File: config.mk
export PLATFORM = ihp-sg13g2
export DESIGN_NAME = pc_fetch_unit
export DESIGN_NICKNAME = d
export VERILOG_FILES = /design/src/rtl/core_pkg.sv /design/src/rtl/pc_next_mux.sv /design/src/rtl/pc_fetch_unit.sv
export SDC_FILE = /design/constraint.sdc
export NUM_CORES = 1
export LEC_CHECK = 0
export BUFFER_PORTS_ARGS = -buffer_cell sg13g2_buf_2
export CELL_PAD_IN_SITES_DETAIL_PLACEMENT = 1
export CELL_PAD_IN_SITES_GLOBAL_PLACEMENT = 1
export CORE_AREA = 35 35 224 227
export CTS_CLUSTER_DIAMETER = 30
export CTS_CLUSTER_SIZE = 7
export DETAILED_ROUTE_END_ITERATION = 8
export DIE_AREA = 0 0 259 262
export HOLD_SLACK_MARGIN = 0.05
export PLACE_DENSITY_LB_ADDON = 0.3
export SETUP_SLACK_MARGIN = 0.1
export SYNTH_ARGS = -nofsm -noshare
export SYNTH_HDL_FRONTEND = slang
export SYNTH_HIERARCHICAL = 1
export SYNTH_SLANG_ARGS = --single-unit
File: constraint.sdc
create_clock -name clk -period 2.7 [get_ports clk]
set_input_delay 0.135 -clock clk [delete_from_list [all_inputs] [get_ports clk]]
set_output_delay 0.135 -clock clk [all_outputs]
set_load 0.01 [all_outputs]
File: src/rtl/core_pkg.sv
// core_pkg: shared types and constants for the RV32 multi-cycle core.
package core_pkg;
    localparam int XLEN_DEFAULT = 32;
    localparam logic [31:0] NOP_INSTR = 32'h0000_0013;
    typedef enum logic {FETCH, EXEC} fetch_state_t;
endpackage

File: src/rtl/pc_next_mux.sv
// pc_next_mux: selects the next PC from jump/branch controls and flags unaligned targets.
module pc_next_mux
    import core_pkg::*;
#(
    parameter int XLEN = XLEN_DEFAULT
) (
    input  logic [XLEN-1:0] pc,
    input  logic [XLEN-1:0] imm,
    input  logic [XLEN-1:0] alu_result,
    input  logic            b_out,
    input  logic            jal,
    input  logic            jalr,
    output logic [XLEN-1:0] next_pc,
    output logic            misaligned
);
    always_comb begin
        next_pc    = jalr ? {alu_result[XLEN-1:1], 1'b0} : (jal || b_out) ? pc + imm : pc + XLEN'(4);
        misaligned = |next_pc[1:0];
    end
endmodule

File: src/rtl/pc_fetch_unit.sv
// pc_fetch_unit: PC register and req/ack instruction fetch FSM; one instruction per FETCH+EXEC pair.
module pc_fetch_unit
    import core_pkg::*;
#(
    parameter logic [31:0] RESET_PC = 32'h0000_0000,
    parameter int          XLEN     = XLEN_DEFAULT
) (
    input  logic            clk,
    input  logic            rst,
    output logic            if_req,
    output logic [XLEN-1:0] if_addr,
    input  logic            if_ack,
    input  logic [31:0]     if_rdata,
    output logic [31:0]     instr,
    output logic            instr_valid,
    input  logic            ex_stall,
    input  logic            b_out,
    input  logic            jal,
    input  logic            jalr,
    input  logic [XLEN-1:0] imm,
    input  logic [XLEN-1:0] alu_result,
    output logic [XLEN-1:0] pc,
    output logic [XLEN-1:0] pc_plus4,
    output logic            misalign_err,
    output logic [31:0]     instret
);
    fetch_state_t state, state_d;
    logic [XLEN-1:0] next_pc;
    logic misaligned, fetch_done, retire;

    pc_next_mux #(.XLEN(XLEN)) u_next (
        .pc(pc), .imm(imm), .alu_result(alu_result),
        .b_out(b_out), .jal(jal), .jalr(jalr),
        .next_pc(next_pc), .misaligned(misaligned)
    );

    always_ff @(posedge clk)
        state <= rst ? FETCH : state_d;

    always_comb begin
        fetch_done = (state == FETCH) && if_ack;
        retire     = (state == EXEC) && !ex_stall;
        state_d    = fetch_done ? EXEC : retire ? FETCH : state;
    end

    always_ff @(posedge clk) begin
        if (rst) begin
            pc           <= XLEN'(RESET_PC);
            instr        <= NOP_INSTR;
            instr_valid  <= 1'b0;
            misalign_err <= 1'b0;
            instret      <= '0;
        end else if (fetch_done) begin
            instr       <= if_rdata;
            instr_valid <= 1'b1;
        end else if (retire) begin
            pc           <= next_pc;
            instr_valid  <= 1'b0;
            instret      <= instret + 32'd1;
            misalign_err <= misalign_err | misaligned;
        end
    end

    assign if_req   = (state == FETCH);
    assign if_addr  = pc;
    assign pc_plus4 = pc + XLEN'(4);
endmodule
; After elaboration in Yosys (flattened, before gate mapping)
; Index checks and enable logic that the tools add are counted.
[op_classes]
n_eq_ne = 0
addsub = 3
n_lt_le_gt_ge = 0
bitwise = 3
muxes = 4
n_reduce_logical = 7
multipliers = 0
shift = 0
div_mod_pow = 0
[ops]
columns = operator, n
row1 = 32-bit 2-to-1 mux, 2
row2 = "32-bit by 1-bit adder with 32-bit output, second input constant", 1
row3 = "32-bit by 3-bit adder with 32-bit output, second input constant", 1
row4 = 32-bit adder, 1
row5 = 1-bit logical AND, 2
row6 = 1-bit 2-to-1 mux, 2
row7 = 1-bit inverter, 2
row8 = 2-bit AND reduction, 1
row9 = 2-bit nonzero test, 1
row10 = 2-bit OR reduction, 1
row11 = 1-bit logical NOT, 1
row12 = 1-bit logical OR, 1
row13 = 1-bit OR, 1
[totals]
rom_bits = 0
n_memories = 0
ramBits = 0
wordCells = 22
ff_bits = 98
latchBits = 0
out_inout_bits = 163

; Logic depth before layout (Yosys ltp)
; Gate-level depths: netlist of the first run.
[depth]
word_depth = 5
depth_mapped = 18
mapped_depth_nobuf = 16

; Modules after synthesis
; Netlist of the first run, hierarchy kept.
[by_module_without_submodules]
columns = mod, cells_each, seq_area_each_um2, area_each_um2, n_inst
row1 = pc_fetch_unit, 606, 4800.9, 9699.8, 1
row2 = pc_next_mux, 465, 0.0, 4753.5, 1

; Worst setup path after synthesis of the first run
; OpenSTA, ideal clock, no wires.
[synth_timing]
path_kind = register to register
from = register pc[2], in the netlist if_addr[2]
to = register pc[31], in the netlist if_addr[31]
t_required_ns = 2.574
path_stages_with_launch = 18
slack_ns = 0.234
setup_ns = 0.126
arrival_ns = 2.340
period_less_slack_ns = 2.466
n_path_buf = 1
path_cell_list = dfrbpq_1 -> buf_16 -> and3_2 -> and4_2 -> nand3_1 -> nor4_2 -> and4_1 -> and2_2 -> and2_2 -> and3_2 -> and3_2 -> and4_2 -> nand2_1 -> nand4_1 -> xnor2_1 -> o21ai_1 -> nand2_1 -> a21oi_1
[synth_via]
elab_chain_cells = 3
[synth_lines]
columns = item, line
row1 = start: declaration, pc_fetch_unit.sv:22  ; output logic [XLEN-1:0] pc,
row2 = start signal: assignment, pc_fetch_unit.sv:48  ; pc <= XLEN'(RESET_PC);
row3 = start signal: assignment, pc_fetch_unit.sv:57  ; pc <= next_pc;
row4 = 32-bit by 3-bit adder with 32-bit output / 32-bit adder (equally long branches), pc_next_mux.sv:17  ; next_pc = jalr ? {alu_result[XLEN-1:1], 1'b0} : (jal || b_out) ? pc + imm : pc + XLEN'(4);
row5 = 32-bit 2-to-1 mux * (2 in series), pc_next_mux.sv:17
row6 = net next_pc[31], pc_fetch_unit.sv:28  ; logic [XLEN-1:0] next_pc;
; Mark *: on every way through the listed nets, which the timed path passes. The rest lies on a longest branch.
; A chain may end at the register's enable or synchronous reset.

; Final worst setup path of the first run
[layout_timing]
from = register pc[4], in the netlist if_addr[4]
to = register pc[31], in the netlist if_addr[31]
; The elaborated chain is that of the path after synthesis.

==> impl_metrics.csv, run 1 <==
group,metric,value,unit
run_status,status,"complete, but fails checks",
run_status,violations,"max-fanout violations",
layout,final_common_cell,"buf_2",
sta,min_period,2.50,ns
floorplanning,rows,50,
yosys,synth_comb_area_leader,"simple AND/OR/NAND/NOR gates",
setup_path,end_kind,"flop",
routing,viasPerCell,5.64,
grt,first_global_vias,8593,
layout,fin_nets,1572,
clock_tree,clk_path_buf_depth,2,
grt,gr-usage-metal3,12.7,%
clock_tree,numCtsBuffers,17,
floorplanning,design.portCount,266,
clock_tree,clock_latency,0.30,ns
setup_path,critPathMaxStageDelay,0.22,ns
floorplanning,coreArea,0.0357,sq mm
placement,detailed_place_hpwl,35.9,mm
routing,drt_wl_total,44.1,mm
yosys,ys_seq_elements,98,
setup_path,path_class,"flop to flop",
yosys,synth_top_area_cell,"dfrbpq_1",
floorplanning,die_area,0.0679,sq mm
routing,wl_per_cell,29.8,um
routing,via_count,8347,
clock_tree,clock-sinks,98,
grt,grt_overflow,0,
yosys,muxShareOfSynthArea,3.14,%
sta,tightest_slew,0.401,ns
yosys,ys_types,39,
sta,rsz0062_at_grt,"true",
clock_tree,htreeDepth,4,
setup_path,critPathMaxFanout,5,
sta,drv_fanout,1,
layout,drive_gt1_share,21.3,%
hold_path,min_delay_path_depth,3,
grt,grtUsagemetal4,0.0939,%
setup_path,cp_cell_sequence,"and3_2 -> and4_2 -> nand3_1 -> nor4_2 -> and4_1 -> and2_2 -> and2_2 -> and3_2 -> and3_2 -> and4_2 -> nand2_1 -> nand4_1 -> xnor2_1 -> o21ai_1 -> nand2_1 -> a21oi_1",
layout,stdcell_area,0.0185,sq mm
layout,diodes,0,
setup_path,cp.required,2.87,ns
grt,grt_first_pass_wirelength,64.6,mm
sta,period_share,92.5,%
layout,area_delta_synth_final,27.9,%
sta,setup_tns,0,ns
yosys,synth_area_leaders,"dfrbpq_1 33%, nand2_1 10%, a21oi_1 6.2%",
layout,multi_input_area,0.00830,sq mm
layout,final_cells,1481,
yosys,synth_area_per_cell,13.5,sq um
layout,seq_area,0.00480,sq mm
setup_path,cp_common_cell,"and3_2",
layout,mostFrequentLayoutCells,"268 x buf_2, 207 x nand2_1, 107 x buf_1",
placement,dpl_cell_area,0.0171,sq mm
setup_path,cpMaxStageDelayCell,"and4_2",
placement,port_buffers,264,
placement,place_inst,1416,
yosys,yosys.area_share.simple,30.3,%
floorplanning,fp.dieH,262,um
power_and_ir_drop,power.leakage,1020,nW
setup_path,r2r_cells,16,
clock_tree,cts_tree,"built",
routing,post-route-drc-count,0,
grt,grt.busiest_layer,"Metal2",
sta,maxSlewViolCount,0,
power_and_ir_drop,ir_worst_vdd,3.46,mV
routing,drt-initial-drc-count,414,
floorplanning,fp.dieW,259,um
grt,grt_use_metal2,21.5,%
setup_path,cp_data_arrival_time,2.67,ns
floorplanning,taps,0,
yosys,postSynthCellCount,1071,
sta,setup_slack,0.201,ns
yosys,netlist_area,0.0145,sq mm
grt,groute.usage.overall,8.35,%
sta,hold_viol,0,
layout,fillers,2629,
sta,fin_skew,0.00482,ns
grt,grt_max_degree,17,
yosys,yosysTopAreaCellShare,33.2,%
clock_tree,clk_pin_slew,0.03,ns
yosys,yosys.area_share.xor_xnor,10.0,%
yosys,synth_compound_area_share,13.8,%
hold_path,min_path_type,"input port to flop",
sta,fmax,400,MHz
setup_path,start_kind,"flop",
clock_tree,root_buffer,"buf_8",
floorplanning,initial_utilization,40.5,%
job,cap_viol_max_count,0,
placement,gp_congestion,0.580,
placement,dp_slack,0.131,ns
sta,timing.hold.ws,0.0885,ns
power_and_ir_drop,p_per_area,213,mW/mm^2
yosys,seq_area_frac_synth,33.2,%
grt,antenna_found_initial,0,
sta,setup-violations-final,0,
yosys,yosysWarnings,4,
routing,drtAntennaViolNets,0,
sta,slew_headroom,84.0,%
routing,dr.pass1.iters,5,
==> layer usage <==
layer	wire length [um]	vias up	share of wire (%)
Metal4	1090	5	2.5
Metal3	18900	145	43
Metal5	13	-	0.029
Metal1	-	4352	-
Metal2	24200	3845	55
==> worst max-delay path: cells and delay by family (launching register included) <==
family           cells  cell delay [ns]
AO/OA/AOI/OAI        2             0.16
AND/OR/NAND/NOR     13             1.91
XOR/XNOR             1             0.07
flip-flops           1             0.21
==> sequential cells by signal (all words and copies together), names as in the netlist <==
name	count
if_addr	32
instr	32
instret	32
instr_valid	1
misalign_err	1
==> cells in the mapped netlist <==
cell	number
buf_4	14
nor3_1	31
or2_1	17
nand4_1	16
nand3_1	35
and3_2	3
buf_2	14
buf_1	85
and2_1	15
buf_16	2
and4_1	9
nor3_2	2
nor4_1	11
nand3b_1	4
or3_1	7
tiehi	1
buf_8	8
or4_1	3
a22oi_1	6
xnor2_1	61
o21ai_1	75
inv_1	27
nand2_1	207
dfrbpq_1	98
nor2b_2	1
nor2_1	69
nand2b_1	7
a21oi_1	99
xor2_1	39
mux2_1	25
nor4_2	13
a21oi_2	1
a221oi_1	10
and2_2	2
and3_1	14
nor2b_1	22
nor2_2	1
a21o_1	15
and4_2	2
==> layout make-up <==
cell class / count / area share, %
tie cells: 98 / 3.85
clock buffers: 17 / 4.05
multi-input cells: 822 / 44.9
clock inverters: 14 / 0.412
flip-flops and latches: 98 / 26.0
inverters: 27 / 0.795
repair buffers: 405 / 20.0
==> stage by stage <==
step	power [mW]	util (%)
after floorplan	2.35	-
after global placement	2.52	48.0
after detailed placement	2.54	48.0
after CTS	3.96	51.7
after global routing	4.08	51.8
final	3.94	51.8
==> final timing paths <==
check                                          startpoint                   endpoint  slack (ns)
worst min-delay path                          if_rdata[0]      instr[0]$_SDFFE_PP1P_        0.09
worst min register to register  misalign_err$_SDFFE_PP0P_  misalign_err$_SDFFE_PP0P_        0.29
worst max-delay path              if_addr[4]$_SDFFE_PP0P_   if_addr[31]$_SDFFE_PP0P_        0.20
worst max register to register    if_addr[4]$_SDFFE_PP0P_   if_addr[31]$_SDFFE_PP0P_        0.20
==> power by group <==
group | internal, mW | switching [mW] | total (mW)
combinational | 0.223 | 0.287 | 0.510
clock | 0.903 | 0.482 | 1.39
sequential | 2.02 | 0.0244 | 2.04
==> logic make-up after synthesis <==
kind of cell,Yosys count
simple gates,491
compound gates,206
buf+inv,150
xor+xnor,100
flops,98
mux,25
other cells,1
==> timing repair <==
item,4_1_cts,5_1_grt
gates resized for setup,2,4
hold endpoints to repair,30,0
hold buffers,30,0
setup buffers,1,3
setup endpoints to repair,1,7
pin swaps,1,2
No activity file was read; power rests on OpenSTA's default activity.
==> inputs of run 2 (changes only) <==
Settings changed: PLACE_DENSITY_LB_ADDON 0.3 to 0.08, SLEW_MARGIN from default to 10.
==> run 2 against run 1 <==
The run still ends with max-fanout violations unresolved. Final cell count rose by 0.41%. Largest cell class unchanged. Critical path depth unchanged. Non-clock buffer count up 6. Sequential power barely moved. Register-to-register slack barely moved. Via count down 0.12%. Largest power group unchanged.
==> impl_metrics.csv, run 2 (synthesis results as in run 1) <==
group,metric,value,unit
run_status,status,"complete, but fails checks",
run_status,violations,"max-fanout violations",
sta,fin_skew,0.00482,ns
routing,dr.pass1.iters,4,
setup_path,r2r_cells,16,
floorplanning,fp.dieH,262,um
layout,mostFrequentLayoutCells,"268 x buf_2, 206 x nand2_1, 113 x buf_1",
layout,fin_util,52.0,%
hold_path,min_delay_path_depth,3,
layout,diodes,0,
clock_tree,cts_tree,"built",
hold_path,min_path_type,"input port to flop",
layout,fin_nets,1578,
routing,post-route-drc-count,0,
setup_path,crit-reg2reg-launch,"if_addr[2]$_SDFFE_PP0P_",
routing,viasPerCell,5.61,
routing,wl_metal3,19.0,mm
sta,setup-violations-final,0,
sta,drv_fanout,1,
hold_path,min_to,"instr[4]$_SDFFE_PP1P_",
clock_tree,clk_path_buf_depth,2,
grt,grt_max_degree,17,
sta,min_period,2.49,ns
sta,rsz0062_at_grt,"true",
setup_path,cp_data_arrival_time,2.66,ns
floorplanning,taps,0,
power_and_ir_drop,p_per_area,213,mW/mm^2
sta,tightest_slew,0.402,ns
clock_tree,clock_latency,0.30,ns
placement,gp_congestion,0.576,
sta,hold_viol,0,
setup_path,critPathMaxFanout,4,
power_and_ir_drop,ir_worst_vdd,4.25,mV
routing,wl_metal2,25.2,mm
layout,multi_input_area,0.00830,sq mm
floorplanning,die_area,0.0679,sq mm
clock_tree,clock-sinks,98,
layout,area_delta_synth_final,28.2,%
clock_tree,htreeDepth,4,
layout,drive_gt1_share,21.3,%
floorplanning,initial_utilization,40.5,%
routing,wl_metal4,625,um
setup_path,path_class,"flop to flop",
grt,grt_first_pass_wirelength,65.4,mm
routing,drt-initial-drc-count,442,
hold_path,hp-start,"if_rdata[4]",
clock_tree,root_buffer,"buf_8",
sta,fmax,402,MHz
clock_tree,numCtsBuffers,17,
placement,port_buffers,264,
routing,drtAntennaViolNets,0,
grt,antenna_found_initial,0,
routing,via_count,8337,
layout,final_common_cell,"buf_2",
setup_path,cp.required,2.87,ns
setup_path,ff2ff_setup_slack,0.21,ns
placement,detailed_place_hpwl,36.6,mm
job,cap_viol_max_count,0,
layout,seq_area,0.00480,sq mm
floorplanning,coreArea,0.0357,sq mm
setup_path,start_kind,"flop",
power_and_ir_drop,power.leakage,1020,nW
grt,groute.usage.overall,8.48,%
setup_path,end_kind,"flop",
sta,maxSlewViolCount,0,
setup_path,reg2reg_to,"if_addr[31]$_SDFFE_PP0P_",
routing,wl_per_cell,30.1,um
grt,grt_overflow,0,
clock_tree,clk_pin_slew,0.03,ns
floorplanning,design.portCount,266,
floorplanning,rows,50,
sta,period_share,92.1,%
floorplanning,fp.dieW,259,um
layout,fillers,2626,
grt,first_global_vias,8698,
sta,slew_headroom,84.0,%
routing,drt_wl_total,44.8,mm
sta,setup_tns,0,ns
[run 2: worst max-delay path by stage]
stage                             from                  endpoint  slack, ns  cells past startpoint
3_5_place_dp   if_addr[0]$_SDFFE_PP0P_  if_addr[31]$_SDFFE_PP0P_       0.08                     16
4_1_cts        if_addr[4]$_SDFFE_PP0P_  if_addr[31]$_SDFFE_PP0P_       0.11                     16
5_1_grt        if_addr[2]$_SDFFE_PP0P_  if_addr[31]$_SDFFE_PP0P_       0.06                     16
6_report       if_addr[2]$_SDFFE_PP0P_  if_addr[31]$_SDFFE_PP0P_       0.21                     16
2_1_floorplan  if_addr[2]$_SDFFE_PP0P_  if_addr[31]$_SDFFE_PP0P_       0.23                     17
3_3_place_gp   if_addr[4]$_SDFFE_PP0P_  if_addr[31]$_SDFFE_PP0P_       0.15                     16
[run 2: worst max-delay path, stage by stage (launching register included)]
cell and delay (ns):
dfrbpq_2 0.19, and3_2 0.16, and4_2 0.21, nand3_1 0.15, nor4_2 0.24, and4_1 0.20, and2_2 0.12, and2_2 0.12
and3_2 0.16, and3_2 0.16, and4_2 0.23, nand2_2 0.06, nand4_1 0.06, xnor2_1 0.08, o21ai_1 0.10, nand2_1 0.06
a21oi_1 0.07
[run 2: routing by layer]
metal   global-route usage [%]  vias to the layer above  share of wire [%]
Metal1                       -                     4367                  -
Metal2                    22.0                     3890                 56
Metal3                    12.7                       80                 42
Metal4                   0.106                        0                1.4
Metal5                       0                        -                  0
[run 2: through the flow]
step | power, mW | cell area (sq um) | worst slack [ns] | hold slack [ns] | std cells
final | 3.94 | 18500 | 0.214 | 0.0874 | 1487
after global routing | 4.08 | 18500 | 0.0617 | 0.0510 | 1487
after CTS | 3.97 | 18400 | 0.112 | 0.0565 | 1479
after detailed placement | 2.54 | 17100 | 0.0850 | 0.285 | 1416
after global placement | 2.53 | 17100 | 0.149 | 0.278 | 1416
after floorplan | 2.35 | 15200 | 0.234 | 0.241 | 1168
[run 2: final cells by class]
cell class	instances	area share, %
flip-flops and latches	98	25.9
inverters	27	0.793
multi-input cells	822	44.8
repair buffers	411	20.2
tie cells	98	3.84
clock inverters	14	0.411
clock buffers	17	4.04
[run 2: report_power, final]
group	total, mW	switching, mW	internal, mW
Clock	1.38	0.477	0.903
Sequential	2.04	0.0246	2.02
Combinational	0.515	0.292	0.223
Total	3.94	0.794	3.14
[run 2: repair_timing]
item                       in CTS  in global routing
gates resized for setup         0                  9
setup endpoints to repair       3                  4
hold buffers                   30                  0
setup buffers                   2                  8
hold endpoints to repair       30                  0
cloned                          0                  0
pin swaps                       3                  9
==> inputs of run 3 (changes only) <==
Settings changed: CORE_AREA 35 35 224 227 to 35 35 234 237, DIE_AREA 0 0 259 262 to 0 0 269 272.
Clock period 2.7 ns to 2.1 ns, I/O delays scaled along.
==> run 3 against run 2 <==
First-iteration DRC count rose by 17%. Critical path depth is 1 higher. Final cell count increased by 7.8%. Register-to-register slack worse by 0.38 ns. Count of clock-buffer cells in the layout is the same. The run ends with max-fanout violations, negative setup slack unresolved. Largest cell class unchanged.
==> impl_metrics.csv, run 3 (synthesis results as in run 1) <==
group,metric,value,unit
setup_path,worstPathBufferInverterCount,1,
grt,grt_max_degree,17,
sta,fin_skew,0.00306,ns
sta,drv_fanout,1,
setup_path,critPathMaxFanout,4,
layout,diodes,0,
clock_tree,clk_path_buf_depth,2,
hold_path,hp-start,"alu_result[5]",
power_and_ir_drop,p_seq_share,51.1,%
layout,drive_gt1_share,24.4,%
setup_path,crit-reg2reg-launch,"if_addr[2]$_SDFFE_PP0P_",
floorplanning,fp.dieW,269,um
clock_tree,clock_latency,0.30,ns
placement,detailed_place_hpwl,38.8,mm
floorplanning,initial_utilization,37.0,%
layout,final_cells,1603,
layout,mostFrequentLayoutCells,"295 x buf_2, 202 x nand2_1, 187 x buf_1",
floorplanning,taps,0,
setup_path,ff2ff_setup_slack,-0.17,ns
job,cap_viol_max_count,0,
grt,first_global_vias,9031,
setup_path,cp_top_family,"simple AND/OR/NAND/NOR gates",
power_and_ir_drop,power.leakage,1160,nW
sta,slew_headroom,89.1,%
sta,hold_viol,0,
layout,final_common_cell,"buf_2",
floorplanning,design.portCount,266,
setup_path,cp.depth,17,
sta,period_share,108,%
sta,fmax,440,MHz
routing,drtAntennaViolNets,0,
floorplanning,fp.dieH,272,um
setup_path,cpMaxStageDelayCell,"and4_2",
routing,post-route-drc-count,0,
sta,maxSlewViolCount,0,
setup_path,cp.required,2.28,ns
clock_tree,clk_pin_slew,0.03,ns
run_status,status,"complete, but fails checks",
routing,drt_wl_total,47.0,mm
clock_tree,cts_tree,"built",
sta,min_period,2.27,ns
layout,fin_nets,1694,
power_and_ir_drop,pwr-share-comb,14.1,%
setup_path,r2r_cells,17,
sta,tightest_slew,0.274,ns
power_and_ir_drop,p_total,5.14,mW
power_and_ir_drop,swShare,20.5,%
placement,place_inst,1512,
sta,setup_tns,-1.18,ns
power_and_ir_drop,p_per_area,260,mW/mm^2
floorplanning,rows,52,
setup_path,critPathMaxStageDelay,0.21,ns
floorplanning,die_area,0.0732,sq mm
hold_path,min_path_type,"input port to flop",
sta,setup-violations-final,14,
routing,viasPerCell,5.38,
routing,wl_metal4,454,um
clock_tree,root_buffer,"buf_8",
grt,grt_first_pass_wirelength,68.6,mm
setup_path,cp_data_arrival_time,2.45,ns
sta,timing.hold.ws,0.0696,ns
hold_path,min_delay_path_depth,5,
setup_path,path_class,"flop to flop",
run_status,violations,"max-fanout violations, negative setup slack",
grt,antenna_found_initial,0,
routing,via_count,8619,
floorplanning,coreArea,0.0391,sq mm
routing,wl_metal2,26.8,mm
routing,drt-initial-drc-count,517,
sta,rsz0062_at_grt,"true",
setup_path,cp_common_cell,"and3_2",
layout,fin_util,50.6,%
setup_path,reg2reg_to,"if_addr[31]$_SDFFE_PP0P_",
grt,grt_overflow,0,
hold_path,min_to,"if_addr[5]$_SDFFE_PP0P_",
power_and_ir_drop,p_int,4.08,mW
placement,port_buffers,264,
sta,setup_slack,-0.171,ns
power_and_ir_drop,ir_worst_vdd,5.53,mV
clock_tree,htreeDepth,4,
grt,groute.usage.overall,8.20,%
layout,area_delta_synth_final,36.8,%
routing,dr.pass1.iters,5,
setup_path,start_kind,"flop",
placement,gp_congestion,0.563,
power_and_ir_drop,p_sw,1.05,mW
clock_tree,clock-sinks,98,
routing,wl_per_cell,29.3,um
setup_path,cp_cell_sequence,"and3_2 -> and4_2 -> nand3_1 -> buf_4 -> nor4_2 -> and4_1 -> and2_2 -> and2_2 -> and3_2 -> and3_2 -> and4_2 -> nand2_2 -> nand4_1 -> xnor2_1 -> o21ai_1 -> nand2_1 -> a21oi_1",
routing,wl_metal3,19.8,mm
setup_path,end_kind,"flop",
power_and_ir_drop,p_clk_share,34.8,%
clock_tree,numCtsBuffers,17,
setup_path,cp-startpoint,"if_addr[2]$_SDFFE_PP0P_",
## run 3: worst max path at each step
stage | end | slack, ns
after global placement | if_addr[31]$_SDFFE_PP0P_ | -0.11
after global routing | if_addr[31]$_SDFFE_PP0P_ | -0.34
after floorplan | if_addr[30]$_SDFFE_PP0P_ | -0.17
final | if_addr[31]$_SDFFE_PP0P_ | -0.17
after CTS | if_addr[31]$_SDFFE_PP0P_ | -0.16
after detailed placement | if_addr[31]$_SDFFE_PP0P_ | -0.21
## run 3: power groups by stage
stage                     Clock [mW]  Combinational, mW  Sequential, mW
after floorplan                    0              0.358            2.66
after global placement             0              0.643            2.65
after detailed placement           0              0.652            2.65
after CTS                       1.83              0.709            2.62
after global routing            1.91              0.803            2.63
final                           1.79              0.724            2.62
## run 3: metal layers
| layer | track usage [%] | vias up | part of all wire, % |
|---|---|---|---|
| Metal1 | - | 4609 | - |
| Metal2 | 21.2 | 3933 | 57 |
| Metal3 | 12.5 | 77 | 42 |
| Metal4 | 0 | 0 | 0.97 |
| Metal5 | 0 | - | 0 |
## run 3: final cells by class
class | instances | area, sq um
clock buffer | 17 | 749
clock inverter | 14 | 76.2
fill | 2887 | 19300
inverter | 27 | 147
multi-input combinational | 822 | 8510
sequential | 98 | 4810
tie | 98 | 711
timing repair buffer | 527 | 4780
## run 3: tightest hold or removal path: stages
cell,delay [ns]
buf_2,0.06
nor2_1,0.05
a21oi_1,0.04
nand2_1,0.03
a21oi_1,0.05
## run 3: through the flow
step | worst slack [ns] | cell area [sq um]
after CTS | -0.161 | 19500
after floorplan | -0.165 | 15200
final | -0.171 | 19800
after global routing | -0.345 | 19800
after global placement | -0.108 | 17900
after detailed placement | -0.205 | 17900
## run 3: repair_timing
| item | 4_1_cts | 5_1_grt |
|---|---|---|
| endpoints found under the setup margin | 36 | 40 |
| hold endpoints to repair | 42 | 0 |
| hold buffers | 40 | 0 |
| resized for setup | 13 | 54 |
| gates cloned | 0 | 0 |
| pin swaps | 20 | 47 |
| setup buffers | 11 | 9 |
